**src/rtl/gray2rgb_stream_tx_if.sv**
```systemverilog
// Handshake bundle for gray2rgb_stream_tx: gray pixel input, pixel-transform
// controls, and the Avalon-ST RGB byte source with frame strobe.
interface gray2rgb_stream_tx_if;
    logic [7:0] GrayData_i;
    logic       GrayValid_i;
    logic       GrayReady_o;
    logic       BinaryMode_i;
    logic [7:0] Threshold_i;
    logic [7:0] RgbData_o;
    logic       RgbValid_o;
    logic       RgbReady_i;
    logic       RgbSop_o;
    logic       RgbEop_o;
    logic       FrameDone_o;

    modport master (
        output GrayData_i, GrayValid_i, BinaryMode_i, Threshold_i, RgbReady_i,
        input  GrayReady_o, RgbData_o, RgbValid_o, RgbSop_o, RgbEop_o, FrameDone_o
    );

    modport slave (
        input  GrayData_i, GrayValid_i, BinaryMode_i, Threshold_i, RgbReady_i,
        output GrayReady_o, RgbData_o, RgbValid_o, RgbSop_o, RgbEop_o, FrameDone_o
    );
endinterface

```
**src/rtl/gray2rgb_stream_tx.sv**
```systemverilog
// Gray-to-RGB stream transmitter: each accepted gray pixel (optionally
// thresholded) is replicated into R, G, B byte beats framed per image.
module gray2rgb_stream_tx #(
    parameter int IMG_WIDTH  = 64,
    parameter int IMG_HEIGHT = 64
) (
    input  logic                 clk_i,
    input  logic                 rst_i,
    gray2rgb_stream_tx_if.slave  bus
);
    localparam int unsigned FRAME_PIX = IMG_WIDTH * IMG_HEIGHT;
    localparam int unsigned PIX_W     = (FRAME_PIX > 1) ? $clog2(FRAME_PIX) : 1;
    localparam logic [PIX_W-1:0] LAST_PIX = PIX_W'(FRAME_PIX - 1);

    typedef enum logic {IDLE, EMIT} state_t;

    state_t           state, stateNext;
    logic [1:0]       beat, beatNext;
    logic [7:0]       held, heldNext;
    logic [PIX_W-1:0] pixel, pixelNext;
    logic             frameDone, frameDoneNext;
    logic             lastBeat, beatAcc, grayReady, grayAcc;

    always_ff @(posedge clk_i or negedge rst_i) begin
        if (!rst_i) begin
            state     <= IDLE;
            beat      <= '0;
            held      <= '0;
            pixel     <= '0;
            frameDone <= 1'b0;
        end else begin
            state     <= stateNext;
            beat      <= beatNext;
            held      <= heldNext;
            pixel     <= pixelNext;
            frameDone <= frameDoneNext;
        end
    end

    always_comb begin
        lastBeat  = (beat == 2'd2);
        beatAcc   = (state == EMIT) & bus.RgbReady_i;
        // Reload on the B beat's accept keeps the output stream bubble-free.
        grayReady = rst_i & ((state == IDLE) | (lastBeat & bus.RgbReady_i));
        grayAcc   = bus.GrayValid_i & grayReady;

        stateNext     = state;
        beatNext      = beat;
        heldNext      = held;
        pixelNext     = pixel;
        frameDoneNext = 1'b0;

        if (beatAcc) begin
            if (lastBeat) begin
                stateNext     = IDLE;
                beatNext      = '0;
                pixelNext     = (pixel == LAST_PIX) ? '0 : pixel + PIX_W'(1);
                frameDoneNext = (pixel == LAST_PIX);
            end else begin
                beatNext = beat + 2'd1;
            end
        end

        if (grayAcc) begin
            stateNext = EMIT;
            beatNext  = '0;
            if (bus.BinaryMode_i)
                heldNext = (bus.GrayData_i >= bus.Threshold_i) ? '1 : '0;
            else
                heldNext = bus.GrayData_i;
        end
    end

    assign bus.GrayReady_o = grayReady;
    assign bus.RgbValid_o  = (state == EMIT);
    assign bus.RgbData_o   = (state == EMIT) ? held : '0;
    assign bus.RgbSop_o    = (state == EMIT) & (beat == 2'd0) & (pixel == '0);
    assign bus.RgbEop_o    = (state == EMIT) & lastBeat & (pixel == LAST_PIX);
    assign bus.FrameDone_o = frameDone;
endmodule

```
**src/flat_wrapper.sv**
```systemverilog
// flat-port wrapper written by rule: the top's interface ports become plain ports
module gray2rgb_stream_tx_flat 
#(
    parameter int IMG_WIDTH  = 64,
    parameter int IMG_HEIGHT = 64
)
  (clk_i, rst_i, bus_GrayData_i, bus_GrayValid_i, bus_BinaryMode_i, bus_Threshold_i, bus_RgbReady_i, bus_GrayReady_o, bus_RgbData_o, bus_RgbValid_o, bus_RgbSop_o, bus_RgbEop_o, bus_FrameDone_o);
  gray2rgb_stream_tx_if bus_i ();
  input  logic clk_i;
  input  logic rst_i;
  input wire logic [$bits(bus_i.GrayData_i)-1:0] bus_GrayData_i;
  input wire logic [$bits(bus_i.GrayValid_i)-1:0] bus_GrayValid_i;
  input wire logic [$bits(bus_i.BinaryMode_i)-1:0] bus_BinaryMode_i;
  input wire logic [$bits(bus_i.Threshold_i)-1:0] bus_Threshold_i;
  input wire logic [$bits(bus_i.RgbReady_i)-1:0] bus_RgbReady_i;
  output wire logic [$bits(bus_i.GrayReady_o)-1:0] bus_GrayReady_o;
  output wire logic [$bits(bus_i.RgbData_o)-1:0] bus_RgbData_o;
  output wire logic [$bits(bus_i.RgbValid_o)-1:0] bus_RgbValid_o;
  output wire logic [$bits(bus_i.RgbSop_o)-1:0] bus_RgbSop_o;
  output wire logic [$bits(bus_i.RgbEop_o)-1:0] bus_RgbEop_o;
  output wire logic [$bits(bus_i.FrameDone_o)-1:0] bus_FrameDone_o;
  assign bus_i.GrayData_i = bus_GrayData_i;
  assign bus_i.GrayValid_i = bus_GrayValid_i;
  assign bus_i.BinaryMode_i = bus_BinaryMode_i;
  assign bus_i.Threshold_i = bus_Threshold_i;
  assign bus_i.RgbReady_i = bus_RgbReady_i;
  assign bus_GrayReady_o = bus_i.GrayReady_o;
  assign bus_RgbData_o = bus_i.RgbData_o;
  assign bus_RgbValid_o = bus_i.RgbValid_o;
  assign bus_RgbSop_o = bus_i.RgbSop_o;
  assign bus_RgbEop_o = bus_i.RgbEop_o;
  assign bus_FrameDone_o = bus_i.FrameDone_o;
  gray2rgb_stream_tx #(.IMG_WIDTH(IMG_WIDTH), .IMG_HEIGHT(IMG_HEIGHT)) u_core (.clk_i(clk_i), .rst_i(rst_i), .bus(bus_i));
endmodule
```
**config.mk**
```make
export PLATFORM = ihp-sg13g2
export DESIGN_NAME = gray2rgb_stream_tx_flat
export DESIGN_NICKNAME = d
export VERILOG_FILES = /design/src/rtl/gray2rgb_stream_tx_if.sv /design/src/rtl/gray2rgb_stream_tx.sv /design/src/flat_wrapper.sv
export SDC_FILE = /design/constraint.sdc
export NUM_CORES = 1
export LEC_CHECK = 0
export BUFFER_PORTS_ARGS = -buffer_cell sg13g2_buf_2
export CAP_MARGIN = 20
export CORE_MARGIN = 25
export CORE_UTILIZATION = 40
export CTS_CLUSTER_SIZE = 5
export DETAILED_ROUTE_END_ITERATION = 10
export PLACE_DENSITY_LB_ADDON = 0.15
export SKIP_CTS_REPAIR_TIMING = 1
export SYNTH_ARGS = -nofsm -noshare
export SYNTH_HDL_FRONTEND = slang
export SYNTH_SLANG_ARGS = --single-unit
```
**constraint.sdc**
```tcl
create_clock -name clk_i -period 3.77 [get_ports clk_i]
set_clock_uncertainty 0.15 [all_clocks]
set_input_delay 0 -clock clk_i [delete_from_list [all_inputs] [get_ports clk_i]]
set_output_delay 0 -clock clk_i [all_outputs]
set_load 0.01 [all_outputs]
```
**ihp-sg13g2_excerpts/config.mk**
```make
# From ihp-sg13g2/config.mk (excerpt)
# The design's config.mk overrides what is set with ?=.
export DONT_USE_CELLS += \
sg13g2_lgcp_1 \
sg13g2_sighold \
sg13g2_slgcp_1 \
sg13g2_dfrbp_2
export CORE_MARGIN ?= 17.5
export PLACE_DENSITY ?= 0.65
export MIN_ROUTING_LAYER    ?= Metal2
export MAX_ROUTING_LAYER    ?= Metal5
```
**ihp-sg13g2_excerpts/tech.lef**
```lef
# From ihp-sg13g2/lef/sg13g2_tech.lef (excerpt)
LAYER Metal1
  TYPE ROUTING ;
  DIRECTION HORIZONTAL ;
  PITCH 0.42 ;
  WIDTH 0.16 ;
END Metal1
LAYER Metal2
  TYPE ROUTING ;
  DIRECTION VERTICAL ;
  PITCH 0.48 ;
  WIDTH 0.20 ;
END Metal2
LAYER Metal3
  TYPE ROUTING ;
  DIRECTION HORIZONTAL ;
  PITCH 0.42 ;
  WIDTH 0.20 ;
END Metal3
LAYER Metal4
  TYPE ROUTING ;
  DIRECTION VERTICAL ;
  PITCH 0.48 ;
  WIDTH 0.20 ;
END Metal4
LAYER Metal5
  TYPE ROUTING ;
  DIRECTION HORIZONTAL ;
  PITCH 0.42 ;
  WIDTH 0.20 ;
END Metal5
# From ihp-sg13g2/lef/sg13g2_stdcell.lef (excerpt)
SITE CoreSite
  CLASS CORE ;
  SIZE 0.48 BY 3.78 ;
END CoreSite
```
**ihp-sg13g2_excerpts/setRC.tcl**
```tcl
# From ihp-sg13g2/setRC.tcl (excerpt)
# kohm/um and pF/um, for estimates until the routed wires are extracted.
set_layer_rc -layer Metal2 -resistance 2.53519E-03 -capacitance 1.69121E-04
set_layer_rc -layer Metal3 -resistance 1.54329E-03 -capacitance 1.82832E-04
set_layer_rc -layer Metal4 -resistance 6.31424E-04 -capacitance 1.66454E-04
set_layer_rc -layer Metal5 -resistance 6.84051E-04 -capacitance 8.57431E-05
set_wire_rc -signal -resistance 2.07259E-03 -capacitance 1.73072E-04
set_wire_rc -clock -resistance 2.48603E-03 -capacitance 1.44812E-04
```
**ihp-sg13g2_excerpts/cells.lib**
```liberty
/* An excerpt, not the whole library; the values are those that the flow read. Cells: for some kinds
   of gate, the type with the most instances after synthesis (run 1). Some cells of the worst setup
   path after layout (run 1) are included. Some of that path's arcs have their delay table, in full.
   The other tables are samples, cut to their first index points. Everything else is left out. */
/* ihp-sg13g2/lib/sg13g2_stdcell_typ_1p20V_25C.lib */
library (sg13g2_stdcell_typ_1p20V_25C) {
  delay_model : table_lookup;
  capacitive_load_unit (1,pf);
  leakage_power_unit : "1pW";
  time_unit : "1ns";
  voltage_unit : "1V";
  nom_temperature : 25;
  nom_voltage : 1.2;
  operating_conditions (sg13g2_stdcell_typ_1p20V_25C) {
    process : 1;
    temperature : 25;
    voltage : 1.2;
  }
  lu_table_template (TIMING_DELAY_7x7ds1) {
    variable_1 : input_net_transition;
    variable_2 : total_output_net_capacitance;
  }
  power_lut_template (passive_POWER_7x1ds1) {
    variable_1 : input_transition_time;
  }
  cell (sg13g2_and2_1) {
    area : 9.072;
    pin (X) {
      direction : "output";
      function : "(A*B)";
      max_capacitance : 0.3;
      timing () {
        related_pin : "B";
        timing_sense : positive_unate;
        timing_type : combinational;
        cell_rise (TIMING_DELAY_7x7ds1) {
          index_1 ("0.0186, 0.0966, 0.174, 0.3294, 0.6408, 1.263, 2.5074");
          index_2 ("0.001, 0.0234, 0.039, 0.0648, 0.108, 0.18, 0.3");
          values ( \
            "0.0708644, 0.139707, 0.183297, 0.254913, 0.374553, 0.573992, 0.906072", \
            "0.101782, 0.171414, 0.21506, 0.286705, 0.406499, 0.60576, 0.938076", \
            "0.12286, 0.19369, 0.237393, 0.309169, 0.428788, 0.628273, 0.960245", \
            "0.153264, 0.226618, 0.270243, 0.341977, 0.461873, 0.661303, 0.993491", \
            "0.194895, 0.275986, 0.319144, 0.390797, 0.510158, 0.709518, 1.04161", \
            "0.249501, 0.343695, 0.388548, 0.460117, 0.57928, 0.778562, 1.11102", \
            "0.321032, 0.436225, 0.485923, 0.559083, 0.679413, 0.879465, 1.2122" \
          );
        }
      }
    }
    pin (A) {
      direction : "input";
      capacitance : 0.00254256;
    }
    pin (B) {
      direction : "input";
      capacitance : 0.00253612;
    }
  }
  cell (sg13g2_dfrbpq_1) {
    area : 48.9888;
    cell_leakage_power : 510.516;
    pin (Q) {
      direction : "output";
      function : "IQ";
      max_capacitance : 0.3;
      timing () {
        related_pin : "CLK";
        timing_sense : non_unate;
        timing_type : rising_edge;
        cell_fall (TIMING_DELAY_7x7ds1) {
          index_1 ("0.0186, 0.0966, 0.174, 0.3294, 0.6408, 1.263, 2.5074");
          index_2 ("0.001, 0.0234, 0.039, 0.0648, 0.108, 0.18, 0.3");
          values ( \
            "0.154285, 0.209118, 0.243731, 0.300859, 0.396453, 0.555453, 0.820278", \
            "0.191894, 0.246853, 0.281603, 0.338701, 0.434144, 0.593605, 0.857955", \
            "0.217177, 0.272107, 0.306819, 0.363899, 0.459339, 0.618299, 0.883161", \
            "0.253708, 0.308658, 0.343414, 0.400468, 0.495945, 0.654813, 0.919667", \
            "0.304544, 0.359502, 0.394272, 0.451322, 0.546755, 0.705678, 0.97054", \
            "0.373717, 0.428682, 0.463415, 0.520528, 0.615938, 0.774976, 1.03977", \
            "0.460282, 0.51517, 0.549932, 0.607023, 0.702482, 0.861511, 1.12629" \
          );
        }
      }
    }
    pin (CLK) {
      direction : "input";
      capacitance : 0.00276968;
      internal_power () {
        rise_power (passive_POWER_7x1ds1) {
          index_1 ("0.0186, 0.0966");
          values ( \
            "0.0110468, 0.0106605" \
          );
        }
      }
    }
    pin (D) {
      direction : "input";
      capacitance : 0.00141962;
    }
    pin (RESET_B) {
      direction : "input";
      capacitance : 0.00508666;
    }
    ff (IQ,IQN) {
      clear : "RESET_B'";
      clocked_on : "CLK";
      next_state : "D";
    }
  }
  cell (sg13g2_inv_1) {
    area : 5.4432;
    cell_leakage_power : 63.0032;
    pin (Y) {
      direction : "output";
      function : "!(A)";
      max_capacitance : 0.3;
    }
    pin (A) {
      direction : "input";
      capacitance : 0.00286745;
    }
  }
  cell (sg13g2_nand2_1) {
    area : 7.2576;
    cell_leakage_power : 81.2456;
    pin (Y) {
      direction : "output";
      function : "!(A*B)";
      max_capacitance : 0.3;
    }
    pin (A) {
      direction : "input";
      capacitance : 0.00288593;
    }
    pin (B) {
      direction : "input";
      capacitance : 0.00297812;
    }
  }
  cell (sg13g2_o21ai_1) {
    area : 9.072;
    cell_leakage_power : 126.64;
    pin (Y) {
      direction : "output";
      function : "!((A1+A2)*B1)";
      max_capacitance : 0.3;
    }
    pin (A1) {
      direction : "input";
      capacitance : 0.00337155;
    }
    pin (A2) {
      direction : "input";
      capacitance : 0.0033406;
    }
    pin (B1) {
      direction : "input";
      capacitance : 0.00320963;
    }
  }
  cell (sg13g2_xnor2_1) {
    area : 14.5152;
    cell_leakage_power : 194.767;
    pin (Y) {
      direction : "output";
      function : "!(A^B)";
      max_capacitance : 0.3;
    }
    pin (A) {
      direction : "input";
      capacitance : 0.00562179;
    }
    pin (B) {
      direction : "input";
      capacitance : 0.00508831;
    }
  }
}
```
* After elaboration in Yosys (flattened, before gate mapping)
Index checks and enable logic that the tools add are counted.
Storage, ports and cells: flip-flop bits (word level) 24, bits of input ports 21, output and inout bits 13, logic and storage cells 38
Cells by class: $add $sub $neg 2, magnitude comparators 1, equal/unequal tests 2, muxes and demuxes 12, bitwise operators 10, reduce and logical (&&, ||, !) cells 6
Operator list (number):
- 8-bit two-way mux | 3
- 12-bit by 1-bit adder with 12-bit output, second input constant | 1
- 12-bit equality test, second input constant | 1
- 12-bit logical NOT | 1
- 12-bit two-way mux | 1
- 1-bit AND | 8
- 8-bit >= comparator | 1
- 2-bit two-way mux | 3
- 1-bit two-way mux | 5
- 2-bit AND reduction | 2
- 2-bit nonzero test | 2
- 2-bit by 1-bit adder with 2-bit output, second input constant | 1
- 2-bit equality test, second input constant | 1
- 2-bit logical NOT | 1
- 1-bit NOT | 1
- 1-bit bitwise OR | 1

* Longest topological paths before layout
Gate-level depths: netlist (run 1).
word-level depth 7, depth in mapped cells 7, depth with buffers taken out 6

* Least setup slack after synthesis (run 1)
No wires, ideal clock.
path kind register to register, start point register u_core.pixel[0], end point register u_core.pixel[9], library setup time 0.123 ns, arrival time 0.950 ns, required time 3.497 ns, slack 2.548 ns, cell stages (with the launch flop) 6, path buffers 0, period minus slack after synthesis 1.222 ns, cells stage by stage dfrbpq_1 nand4_1 nor3_2 nor2b_1 nand3_1 xnor2_1
On the way: longest elaborated chain between the ends 2, elaborated cells between the ends (all ways) 3, those cells by class add/sub: 1; eq/ne: 1; mux: 1
RTL lines:
- start, declared | line gray2rgb_stream_tx.sv:20 | logic [PIX_W-1:0] pixel, pixelNext;
- start signal, assigned | line gray2rgb_stream_tx.sv:35 | pixel <= pixelNext;
- 12-bit by 1-bit adder with 12-bit output / 12-bit equality test (equally long branches) | line gray2rgb_stream_tx.sv:57 | pixelNext = (pixel == LAST_PIX) ? '0 : pixel + PIX_W'(1);
- 12-bit two-way mux (*) | line gray2rgb_stream_tx.sv:57
Every way passes the cells marked *; elsewhere a longest branch is shown, timed or not. A chain may end at the register's enable or synchronous reset.

* Worst setup path after layout (run 1)
start point register u_core.beat[0], end point register u_core.held[7]
On the way: longest elaborated chain between the ends 5
RTL lines:
- start, declared | line gray2rgb_stream_tx.sv:18 | logic [1:0] beat, beatNext;
- start signal, assigned | line gray2rgb_stream_tx.sv:33 | beat <= beatNext;
- 2-bit equality test | line gray2rgb_stream_tx.sv:41 | lastBeat = (beat == 2'd2);
- 1-bit AND | line gray2rgb_stream_tx.sv:44 | grayReady = rst_i & ((state == IDLE) | (lastBeat & bus.RgbReady_i));
- 1-bit bitwise OR | line gray2rgb_stream_tx.sv:44
- 1-bit AND | line gray2rgb_stream_tx.sv:44
- 1-bit AND | line gray2rgb_stream_tx.sv:45 | grayAcc = bus.GrayValid_i & grayReady;
- end signal, assigned | line gray2rgb_stream_tx.sv:34 | held <= heldNext;
- end, declared | line gray2rgb_stream_tx.sv:19 | logic [7:0] held, heldNext;
No other way between the ends.

* The excerpt's cells in the synthesized netlist (run 1)
Cells by type:
- dfrbpq_1 | number 24, area of all instances 1175.7 sq um
- nand2_1 | number 18, area of all instances 130.6 sq um
- o21ai_1 | number 13, area of all instances 117.9 sq um
- inv_1 | number 11, area of all instances 59.9 sq um
- xnor2_1 | number 9, area of all instances 130.6 sq um
- and2_1 | number 9, area of all instances 81.6 sq um
- types not in the excerpt (19) | number 56, area of all instances 591.2 sq um
- all cells | number 140, area of all instances 2287.7 sq um

* Worst setup path after layout (run 1), arc by arc
Extracted parasitics: loads include the wires, and delays are computed at the effective capacitance, not at the whole load.
Launch: path kind register to register, clock arrival at the launching flip-flop 0.1904 ns
Arcs:
- dfrbpq_1 | arc CLK -> Q, transitions rise -> fall, wire delay to the input 0.0000 ns, input slew 0.0443 ns, load 0.0183 pF, arc delay 0.2088 ns, output arrival 0.3992 ns
- nand2b_2 | arc A_N -> Y, transitions fall -> fall, wire delay to the input 0.0001 ns, input slew 0.0638 ns, load 0.0182 pF, arc delay 0.1454 ns, output arrival 0.5447 ns
- o21ai_1 | arc A2 -> Y, transitions fall -> rise, wire delay to the input 0.0000 ns, input slew 0.0747 ns, load 0.0083 pF, arc delay 0.1326 ns, output arrival 0.6774 ns
- and2_1 | arc B -> X, transitions rise -> rise, wire delay to the input 0.0001 ns, input slew 0.1189 ns, load 0.0188 pF, arc delay 0.1635 ns, output arrival 0.8409 ns
- nand2_2 | arc B -> Y, transitions rise -> fall, wire delay to the input 0.0001 ns, input slew 0.0874 ns, load 0.0142 pF, arc delay 0.0865 ns, output arrival 0.9275 ns
- buf_1 | arc A -> X, transitions fall -> fall, wire delay to the input 0.0001 ns, input slew 0.0579 ns, load 0.0257 pF, arc delay 0.1302 ns, output arrival 1.0578 ns
- or2_1 | arc A -> X, transitions fall -> fall, wire delay to the input 0.0002 ns, input slew 0.0859 ns, load 0.0035 pF, arc delay 0.1254 ns, output arrival 1.1834 ns
- o21ai_1 | arc A2 -> Y, transitions fall -> rise, wire delay to the input 0.0000 ns, input slew 0.0295 ns, load 0.0030 pF, arc delay 0.0767 ns, output arrival 1.2601 ns
- dlygate4sd3_1 | arc A -> X, transitions rise -> rise, wire delay to the input 0.0000 ns, input slew 0.0700 ns, load 0.0024 pF, arc delay 0.3768 ns, output arrival 1.6369 ns
End of the path: arrival time 1.6369 ns, required time 3.6958 ns, slack 2.0589 ns

==> results.cfg, run 1 <==
[worst_setup_path]
endpoint_kind = flop
r2r_slack_ns = 2.06
arrival_ns = 1.64
r2r-start = u_core.beat[0]$_DFFE_PN0P_
worstPathRequired_ns = 3.70
crit_chain = nand2b_2, o21ai_1, and2_1, nand2_2, buf_1, or2_1, o21ai_1, dlygate4sd3_1
cpMostUsedCell = o21ai_1
worst_setup_path_start_kind = flop
crit_type = reg2reg
r2r_cells = 8
critPathMaxStageDelay_ns = 0.38
crit_fanout = 7
critPathSlowestCell = dlygate4sd3_1
rr_endpoint = u_core.held[7]$_DFFE_PN0P_

[timing]
rsz0062_at_grt = false
fin_crit_sh_pct = 45.4
post-route-min-period_ns = 1.71
tns_ns = 0
final-hold-violation-count = 0
tightestPinTransition_ns = 0.303
drv_fanout = 0
max_freq_mhz = 584
setup_viol = 0
maxSlewHeadroom_pct = 87.9
slew_viol_final = 0

[clock_tree]
clk_pin_slew_ns = 0.04
cts_max_path_buffers = 2
cts_tree = built
clk_latency_ns = 0.19
h-tree-depth = 2
cts_root_buf = buf_4
cts_sinks = 24
numCtsBuffers = 5

[power_and_ir_drop]
pwr-share-clk_pct = 13.1
sw_frac_of_total_pct = 23.3
p_per_area_nw_per_um2 = 264
share_comb_of_total_power_pct = 26.0
p_leak_nw = 171
p_seq_share_pct = 60.9
intPower_w = 0.000590
ir_drop_mv = 2.16
p_switching_w = 0.000179

[drt]
drt-total-wl_um = 4470
vias_per_cell = 5.64
drtIter0Drc = 104
drt_first_pass_iters = 4
drc_errors = 0
routedWlPerCell_um = 22.7
ant_nets = 0
num_vias = 1111

[global_route]
grt.total_usage_pct = 4.05
grt_max_degree = 9
overflow = 0
grt_antenna_before_repair = 0
grt_pass1_wl_um = 7000
grt_pass1_vias = 1103

[min_path]
hold_class = in2reg
hp-start = bus_BinaryMode_i
holdPathEnd = u_core.held[0]$_DFFE_PN0P_
worstHoldPathCells = 4

[yosys]
synth_top_area_share_pct = 51.4
ys_ff_latch = 24
synth_area_um2 = 2290
synthTopCellsByArea = dfrbpq_1 (51%), nand2_1 (5.7%), xnor2_1 (5.7%)
syn_avg_cell_area_um2 = 16.3
synth_nets = 161
ys_types = 25
seq_area_frac_synth_pct = 51.4
syn_inst = 140
yosys_warnings = 1
synth_largest_area_cell = dfrbpq_1

[cells_and_area]
multi_input_area_um2 = 1030
nFillCells = 304
final_area_um2 = 2920
area_growth_syn_to_layout_pct = 27.5
register_area_um2 = 1180
num_antenna_cells = 0
layout-drive-gt1-share_pct = 20.8
fin_nets = 220

[placed_design]
postPlaceCellArea_um2 = 2620
gp_congestion = 0.510
dp.final_hpwl_um = 3640
io_buffers = 33

[die]
die_width_um = 126
taps = 0
io_pins = 34
row_count = 19
core_um2 = 5380
dieArea_um2 = 15800
die_h_um = 126
initial_core_util_pct = 42.5

[outcome]
status = finished clean

[run]
drv_cap = 0
cells in the final DEF, fill, tap and decap left out:
cell type and instances:
buf_2 33, dfrbpq_1 24, nand2_1 18, dlygate4sd3_1 14, o21ai_1 13, inv_1 11, and2_1 9, xnor2_1 9
a22oi_1 8, buf_1 7, nand3_1 6, nor2_1 6, a21oi_1 6, buf_4 5, nor3_1 4, xor2_1 4
a221oi_1 4, nor4_1 3, nand4_1 2, nand2b_1 2, nor2b_1 2, or2_1 2, nand2b_2 1, and4_1 1
and3_1 1, nor3_2 1, nand2_2 1
layer usage:
metal | vias up | wire (µm) | part of all wire [%] | track usage [%]
Metal5 | - | 0 | 0 | 0
Metal4 | 0 | 44 | 0.98 | 0
Metal3 | 14 | 1790 | 40 | 6.13
Metal2 | 474 | 2640 | 59 | 10.6
Metal1 | 623 | - | - | -
logic make-up (layout without fill, tap and decap cells):
family,after synthesis,in the layout,share of synthesized area [%]
flip-flops,24,24,51.4
AO/OA/AOI/OAI,31,31,13.9
AND/OR/NAND/NOR,59,59,22.9
buffers and inverters,13,70,3.57
XOR/XNOR,13,13,8.25
critical path: cells and delay by family (launching register included):
kind | cells | cell delay (ns)
compound gates | 2 | 0.21
flops | 1 | 0.21
simple gates | 4 | 0.53
buf+inv | 2 | 0.51
area by class of cell:
cell class,instances,share of cell area (%)
flip-flops and latches,24,40.3
multi-input cells,103,35.3
repair buffers,54,19.8
clock buffers,5,2.49
inverters,11,2.05
state kept, by name, summed over array words and instances, names as in the netlist:
| register | flops |
|---|---|
| u_core.bus.FrameDone_o | 1 |
| u_core.beat | 2 |
| u_core.pixel | 12 |
| u_core.held | 8 |
| u_core.bus.RgbValid_o | 1 |
cells in the mapped netlist:
master and instances:
nand2_1 18, nor3_1 4, buf_4 1, xnor2_1 9
xor2_1 4, buf_1 1, o21ai_1 13, nand2b_2 1
and2_1 9, inv_1 11, nor2b_1 2, nand4_1 2
a221oi_1 4, nand3_1 6, or2_1 2, and3_1 1
a21oi_1 6, and4_1 1, nand2_2 1, dfrbpq_1 24
nor4_1 3, nand2b_1 2, nor3_2 1, nor2_1 6
a22oi_1 8
power groups by stage:
stage / logic (W) / clock network, W / registers, W
finish: 0.000200 / 0.000101 / 0.000469
CTS: 0.000183 / 0.000105 / 0.000469
detailed placement: 0.000182 / 0 / 0.000474
global route: 0.000227 / 0.000115 / 0.000475
global placement: 0.000180 / 0 / 0.000472
floorplan: 0.000106 / 0 / 0.000468
through the flow:
| step | std cells | hold WS [ns] | setup slack (ns) | power [W] | utilization (%) |
|---|---|---|---|---|---|
| final | 197 | 0.0286 | 2.06 | 0.000770 | 54.3 |
| after global routing | 197 | 0.0469 | 1.87 | 0.000818 | 54.3 |
| after CTS | 183 | -0.183 | 2.41 | 0.000757 | 50.0 |
| after detailed placement | 178 | 0.0243 | 2.42 | 0.000656 | 48.7 |
| after global placement | 178 | 0.0111 | 2.46 | 0.000651 | 48.7 |
| after floorplan | 140 | -0.0785 | 2.55 | 0.000575 | - |
worst max-delay path by stage:
stage	from	end	slack, ns	depth (start not counted)
2_1_floorplan	u_core.pixel[0]$_DFFE_PN0P_	u_core.pixel[9]$_DFFE_PN0P_	2.55	5
3_3_place_gp	u_core.pixel[0]$_DFFE_PN0P_	u_core.pixel[9]$_DFFE_PN0P_	2.46	5
3_5_place_dp	u_core.pixel[0]$_DFFE_PN0P_	u_core.pixel[9]$_DFFE_PN0P_	2.42	5
4_1_cts	u_core.pixel[0]$_DFFE_PN0P_	u_core.pixel[9]$_DFFE_PN0P_	2.41	5
5_1_grt	u_core.beat[0]$_DFFE_PN0P_	u_core.held[7]$_DFFE_PN0P_	1.87	8
6_report	u_core.beat[0]$_DFFE_PN0P_	u_core.held[7]$_DFFE_PN0P_	2.06	8
(Power assumes the default switching activity.)
==> inputs of run 2 (changes only) <==
==> constraint.sdc (replaced) <==
create_clock -name clk_i -period 1.6 [get_ports clk_i]
set_clock_uncertainty 0.15 [all_clocks]
set_input_delay 0 -clock clk_i [delete_from_list [all_inputs] [get_ports clk_i]]
set_output_delay 0 -clock clk_i [all_outputs]
set_load 0.01 [all_outputs]
==> run 2 against run 1 <==
The flow now finishes with violations (hold timing). Clock-buffer cell count unchanged. Combinational power up 130%. Design area grew 0.56%. Total power grew 130%. Global-route usage hardly changed. Wire length up 5.6%. Core utilization grew 0.30 points. Cell count increased by 0.51%. First-iteration DRC count is 9.6% lower. Sequential power rose by 140%. Die area unchanged.
==> results.cfg, run 2 (synthesized netlist as in run 1, its figures left out) <==
[timing]
fin_crit_sh_pct = 88.9
maxSlewHeadroom_pct = 87.3
setup_viol = 0
whs_ns = -0.0133
slew_viol_final = 0
final-hold-violation-count = 1
post-route-min-period_ns = 1.42
drv_fanout = 0
max_freq_mhz = 703
rsz0062_at_grt = false
tns_ns = 0
tightestPinTransition_ns = 0.318

[worst_setup_path]
arrival_ns = 1.34
worst_setup_path_start_kind = input port
critPathLaunch = bus_GrayData_i[2]
r2r_cells = 5
rr_endpoint = u_core.beat[1]$_DFFE_PN0P_
endpoint_kind = flop
cp-endpoint = u_core.held[2]$_DFFE_PN0P_
crit_type = in2reg
critPathSlowestCell = dlygate4sd3_1
crit_chain = dlygate4sd3_1, buf_2, xor2_1, a221oi_1, a221oi_1, o21ai_1, a22oi_1, o21ai_1
worstPathRequired_ns = 1.51
crit_fanout = 7
critPathMaxStageDelay_ns = 0.36
r2r-start = u_core.beat[0]$_DFFE_PN0P_
r2r_slack_ns = 0.23

[cells_and_area]
layout_common_cells = buf_2 (33), dfrbpq_1 (24), nand2_1 (18), dlygate4sd3_1 (15), o21ai_1 (13)
layout-drive-gt1-share_pct = 20.7
max_flop_register = u_core.pixel
largest_register_ffs = 12
nFillCells = 318
reg_top3 = u_core.pixel: 12 flops, u_core.held: 8 flops, u_core.beat: 2 flops
num_antenna_cells = 0
fin_nets = 221
area_growth_syn_to_layout_pct = 28.2
postLayoutCoreUtil_pct = 54.6
final_common_cell = buf_2

[power_and_ir_drop]
p_leak_nw = 168
p_per_area_nw_per_um2 = 615
ir_drop_mv = 3.68
p_total_w = 0.00181

[placed_design]
gp_congestion = 0.510
dp.final_hpwl_um = 3640
io_buffers = 33

[drt]
num_vias = 1137
drtIter0Drc = 94
drt-total-wl_um = 4720
ant_nets = 0
drc_errors = 0
vias_per_cell = 5.74
drt_first_pass_iters = 4
routedWlPerCell_um = 23.8

[outcome]
violations = hold timing
status = finished with violations

[die]
taps = 0
io_pins = 34
core_um2 = 5380
die_h_um = 126
row_count = 19
die_width_um = 126
dieArea_um2 = 15800
initial_core_util_pct = 42.5

[clock_tree]
cts_tree = built
cts_sinks = 24
clk_pin_slew_ns = 0.04
h-tree-depth = 2
clk_latency_ns = 0.19
cts_max_path_buffers = 2
cts_root_buf = buf_4
numCtsBuffers = 5

[min_path]
hold_class = in2reg

[run]
drv_cap = 0

[global_route]
grt_antenna_before_repair = 0
grt_pass1_wl_um = 7030
grt_pass1_vias = 1138
grt_max_degree = 9
overflow = 0
grt.total_usage_pct = 4.03
[run 2: report_power, final]
group          total [W]  internal (W)  switching [W]
combinational   0.000455      0.000233       0.000223
sequential       0.00111       0.00103      0.0000799
clock           0.000239      0.000115       0.000123
total            0.00181       0.00138       0.000426
[run 2: routing by layer]
metal	GRT usage, %	part of all wire [%]	vias to the layer above	routed length (µm)
Metal5	0	0	-	0
Metal4	0	1.3	0	63
Metal3	6.04	40	14	1870
Metal2	10.6	59	503	2790
Metal1	-	-	620	-
[run 2: layout make-up]
class	instances	area (µm²)	share of cell area [%]
sequential	24	1180	40.1
multi-input combinational	103	1030	35.1
timing repair buffer	55	595	20.3
clock buffer	5	72.6	2.47
inverter	11	59.9	2.04
[run 2: per-stage QoR]
| step | cells | cell area, µm² | setup WS (ns) | hold WS (ns) |
|---|---|---|---|---|
| after detailed placement | 178 | 2620 | 0.232 | 0.0112 |
| after global placement | 178 | 2620 | 0.250 | 0.0105 |
| final | 198 | 2930 | 0.178 | -0.0133 |
| after floorplan | 140 | 2290 | 0.378 | -0.0785 |
| after CTS | 183 | 2690 | 0.221 | -0.195 |
| after global routing | 198 | 2930 | 0.113 | 0.0109 |
[run 2: worst max-delay path: cells and delay by family]
| family | cells | cell delay [ns] |
|---|---|---|
| xor gates and xnor gates | 1 | 0.10 |
| AOI/OAI and AO/OA | 5 | 0.78 |
| buffers and inverters | 2 | 0.45 |
[run 2: worst min-delay path by stage]
stage | end | slack (ns) | cells after the start | startpoint
finish | u_core.held[7]$_DFFE_PN0P_ | -0.01 | 4 | bus_Threshold_i[6]
global route | u_core.held[7]$_DFFE_PN0P_ | 0.01 | 4 | bus_Threshold_i[6]
CTS | u_core.beat[1]$_DFFE_PN0P_ | -0.20 | 2 | bus_GrayValid_i
detailed placement | u_core.beat[1]$_DFFE_PN0P_ | 0.01 | 2 | bus_GrayValid_i
global placement | u_core.beat[0]$_DFFE_PN0P_ | 0.01 | 2 | bus_GrayValid_i
floorplan | u_core.beat[1]$_DFFE_PN0P_ | -0.08 | 1 | bus_GrayValid_i
==> inputs of run 3 (changes only) <==
--- a/config.mk
+++ b/config.mk
@@ -7,6 +7,7 @@
 export LEC_CHECK = 0
 export BUFFER_PORTS_ARGS = -buffer_cell sg13g2_buf_2
 export CAP_MARGIN = 20
+export CORE_ASPECT_RATIO = 0.8
 export CORE_MARGIN = 25
 export CORE_UTILIZATION = 40
 export CTS_CLUSTER_SIZE = 5
==> run 3 against run 2 <==
The run now ends clean. Largest power group unchanged. Via count rose by 1.2%. Largest cell class unchanged. Sequential power hardly changed. Critical path depth unchanged. Worst setup slack better by 0.0015 ns. Register-to-register slack improved by 0.05 ns.
==> results.cfg, run 3 (synthesized netlist as in run 1, its figures left out) <==
[placed_design]
gp_congestion = 0.489
io_buffers = 33
dp_slack_ns = 0.270
dp_cells = 179
dp.final_hpwl_um = 3720
postPlaceCellArea_um2 = 2620

[global_route]
grt_pass1_vias = 1169
grt.total_usage_pct = 4.24
overflow = 0
grt_max_degree = 9
grt_pass1_wl_um = 7340
grt_antenna_before_repair = 0

[outcome]
status = finished clean

[cells_and_area]
max_flop_register = u_core.pixel
nFillCells = 299
final_common_cell = buf_2
final_cells = 199
area_growth_syn_to_layout_pct = 28.5
postLayoutCoreUtil_pct = 54.5
num_antenna_cells = 0
largest_register_ffs = 12
fin_nets = 222
layout_common_cells = buf_2 (33), dfrbpq_1 (24), nand2_1 (18), dlygate4sd3_1 (15), o21ai_1 (13)
final_area_um2 = 2940
layout-drive-gt1-share_pct = 20.6
reg_top3 = u_core.pixel: 12 flops, u_core.held: 8 flops, u_core.beat: 2 flops

[timing]
setup_viol = 0
fin_crit_sh_pct = 88.8
final-hold-violation-count = 0
max_freq_mhz = 704
slew_viol_final = 0
worst_slack_ns = 0.179
maxSlewHeadroom_pct = 87.5
drv_fanout = 0
tns_ns = 0
rsz0062_at_grt = false
tightestPinTransition_ns = 0.313
post-route-min-period_ns = 1.42

[die]
die_h_um = 118
dieArea_um2 = 15800
io_pins = 34
row_count = 17
initial_core_util_pct = 42.4
die_width_um = 135
taps = 0
core_um2 = 5400

[min_path]
hold_class = in2reg

[run]
drv_cap = 0

[clock_tree]
clk_latency_ns = 0.19
cts_sinks = 24
h-tree-depth = 2
clk_pin_slew_ns = 0.04
cts_max_path_buffers = 2
cts_root_buf = buf_4
numCtsBuffers = 5
cts_tree = built

[drt]
drt-total-wl_um = 4650
drc_errors = 0
wl_metal3_um = 2040
routedWlPerCell_um = 23.4
wl_metal4_um = 120
wl_metal2_um = 2480
drtIter0Drc = 66
drt_first_pass_iters = 4
vias_per_cell = 5.78
num_vias = 1151
ant_nets = 0

[worst_setup_path]
worst_setup_path_start_kind = input port
crit_fanout = 7
crit_family = compound AO/OA/AOI/OAI gates
endpoint_kind = flop
critPathSlowestCell = dlygate4sd3_1
arrival_ns = 1.34
crit_type = in2reg
worst-path-buf-inv = 2
worstPathRequired_ns = 1.52
crit_chain = dlygate4sd3_1, buf_2, xor2_1, a221oi_1, a221oi_1, o21ai_1, a22oi_1, o21ai_1
critPathMaxStageDelay_ns = 0.36

[power_and_ir_drop]
p_per_area_nw_per_um2 = 608
ir_drop_mv = 6.55
p_leak_nw = 172
==> run 3: path summary, 6_finish.rpt <==
path,from,cells past startpoint,slack (ns),endpoint
max,bus_GrayData_i[2],8,0.18,u_core.held[2]$_DFFE_PN0P_
min,bus_Threshold_i[5],6,0.05,u_core.held[7]$_DFFE_PN0P_
max reg2reg,u_core.beat[0]$_DFFE_PN0P_,6,0.28,u_core.held[1]$_DFFE_PN0P_
min reg2reg,u_core.held[6]$_DFFE_PN0P_,2,0.13,u_core.held[6]$_DFFE_PN0P_
max in group asynchronous,rst_i,4,0.56,u_core.pixel[11]$_DFFE_PN0P_
min in group asynchronous,rst_i,2,0.22,u_core.pixel[2]$_DFFE_PN0P_
==> run 3: where the power goes <==
part	switching (W)	internal, W
registers	0.0000767	0.00103
clock network	0.000123	0.000115
logic	0.000223	0.000220
total	0.000422	0.00137
==> run 3: worst register-to-register path: stages (launching register included) <==
cell	delay, ns
dfrbpq_1	0.21
nand2b_2	0.15
o21ai_1	0.13
and2_1	0.16
nand2_2	0.12
buf_1	0.16
o21ai_1	0.11
==> run 3: cell type report <==
cell class	count	area [µm²]	share of cell area [%]
multi-input cells	103	1030	35.0
inverters	11	59.9	2.04
clock buffers	5	72.6	2.47
repair buffers	56	602	20.5
flip-flops and latches	24	1180	40.0
==> run 3: metal layers <==
layer / track usage (%) / part of all wire (%)
Metal4: 0 / 2.6
Metal5: 0 / 0
Metal2: 10.6 / 53
Metal3: 6.77 / 44
==> run 3: stage by stage <==
step                      hold WS (ns)  power [W]
final                           0.0539    0.00179
after global routing            0.0807    0.00190
after floorplan                -0.0785    0.00135
after detailed placement        0.0135    0.00155
after global placement         0.00847    0.00153
after CTS                       -0.197    0.00179
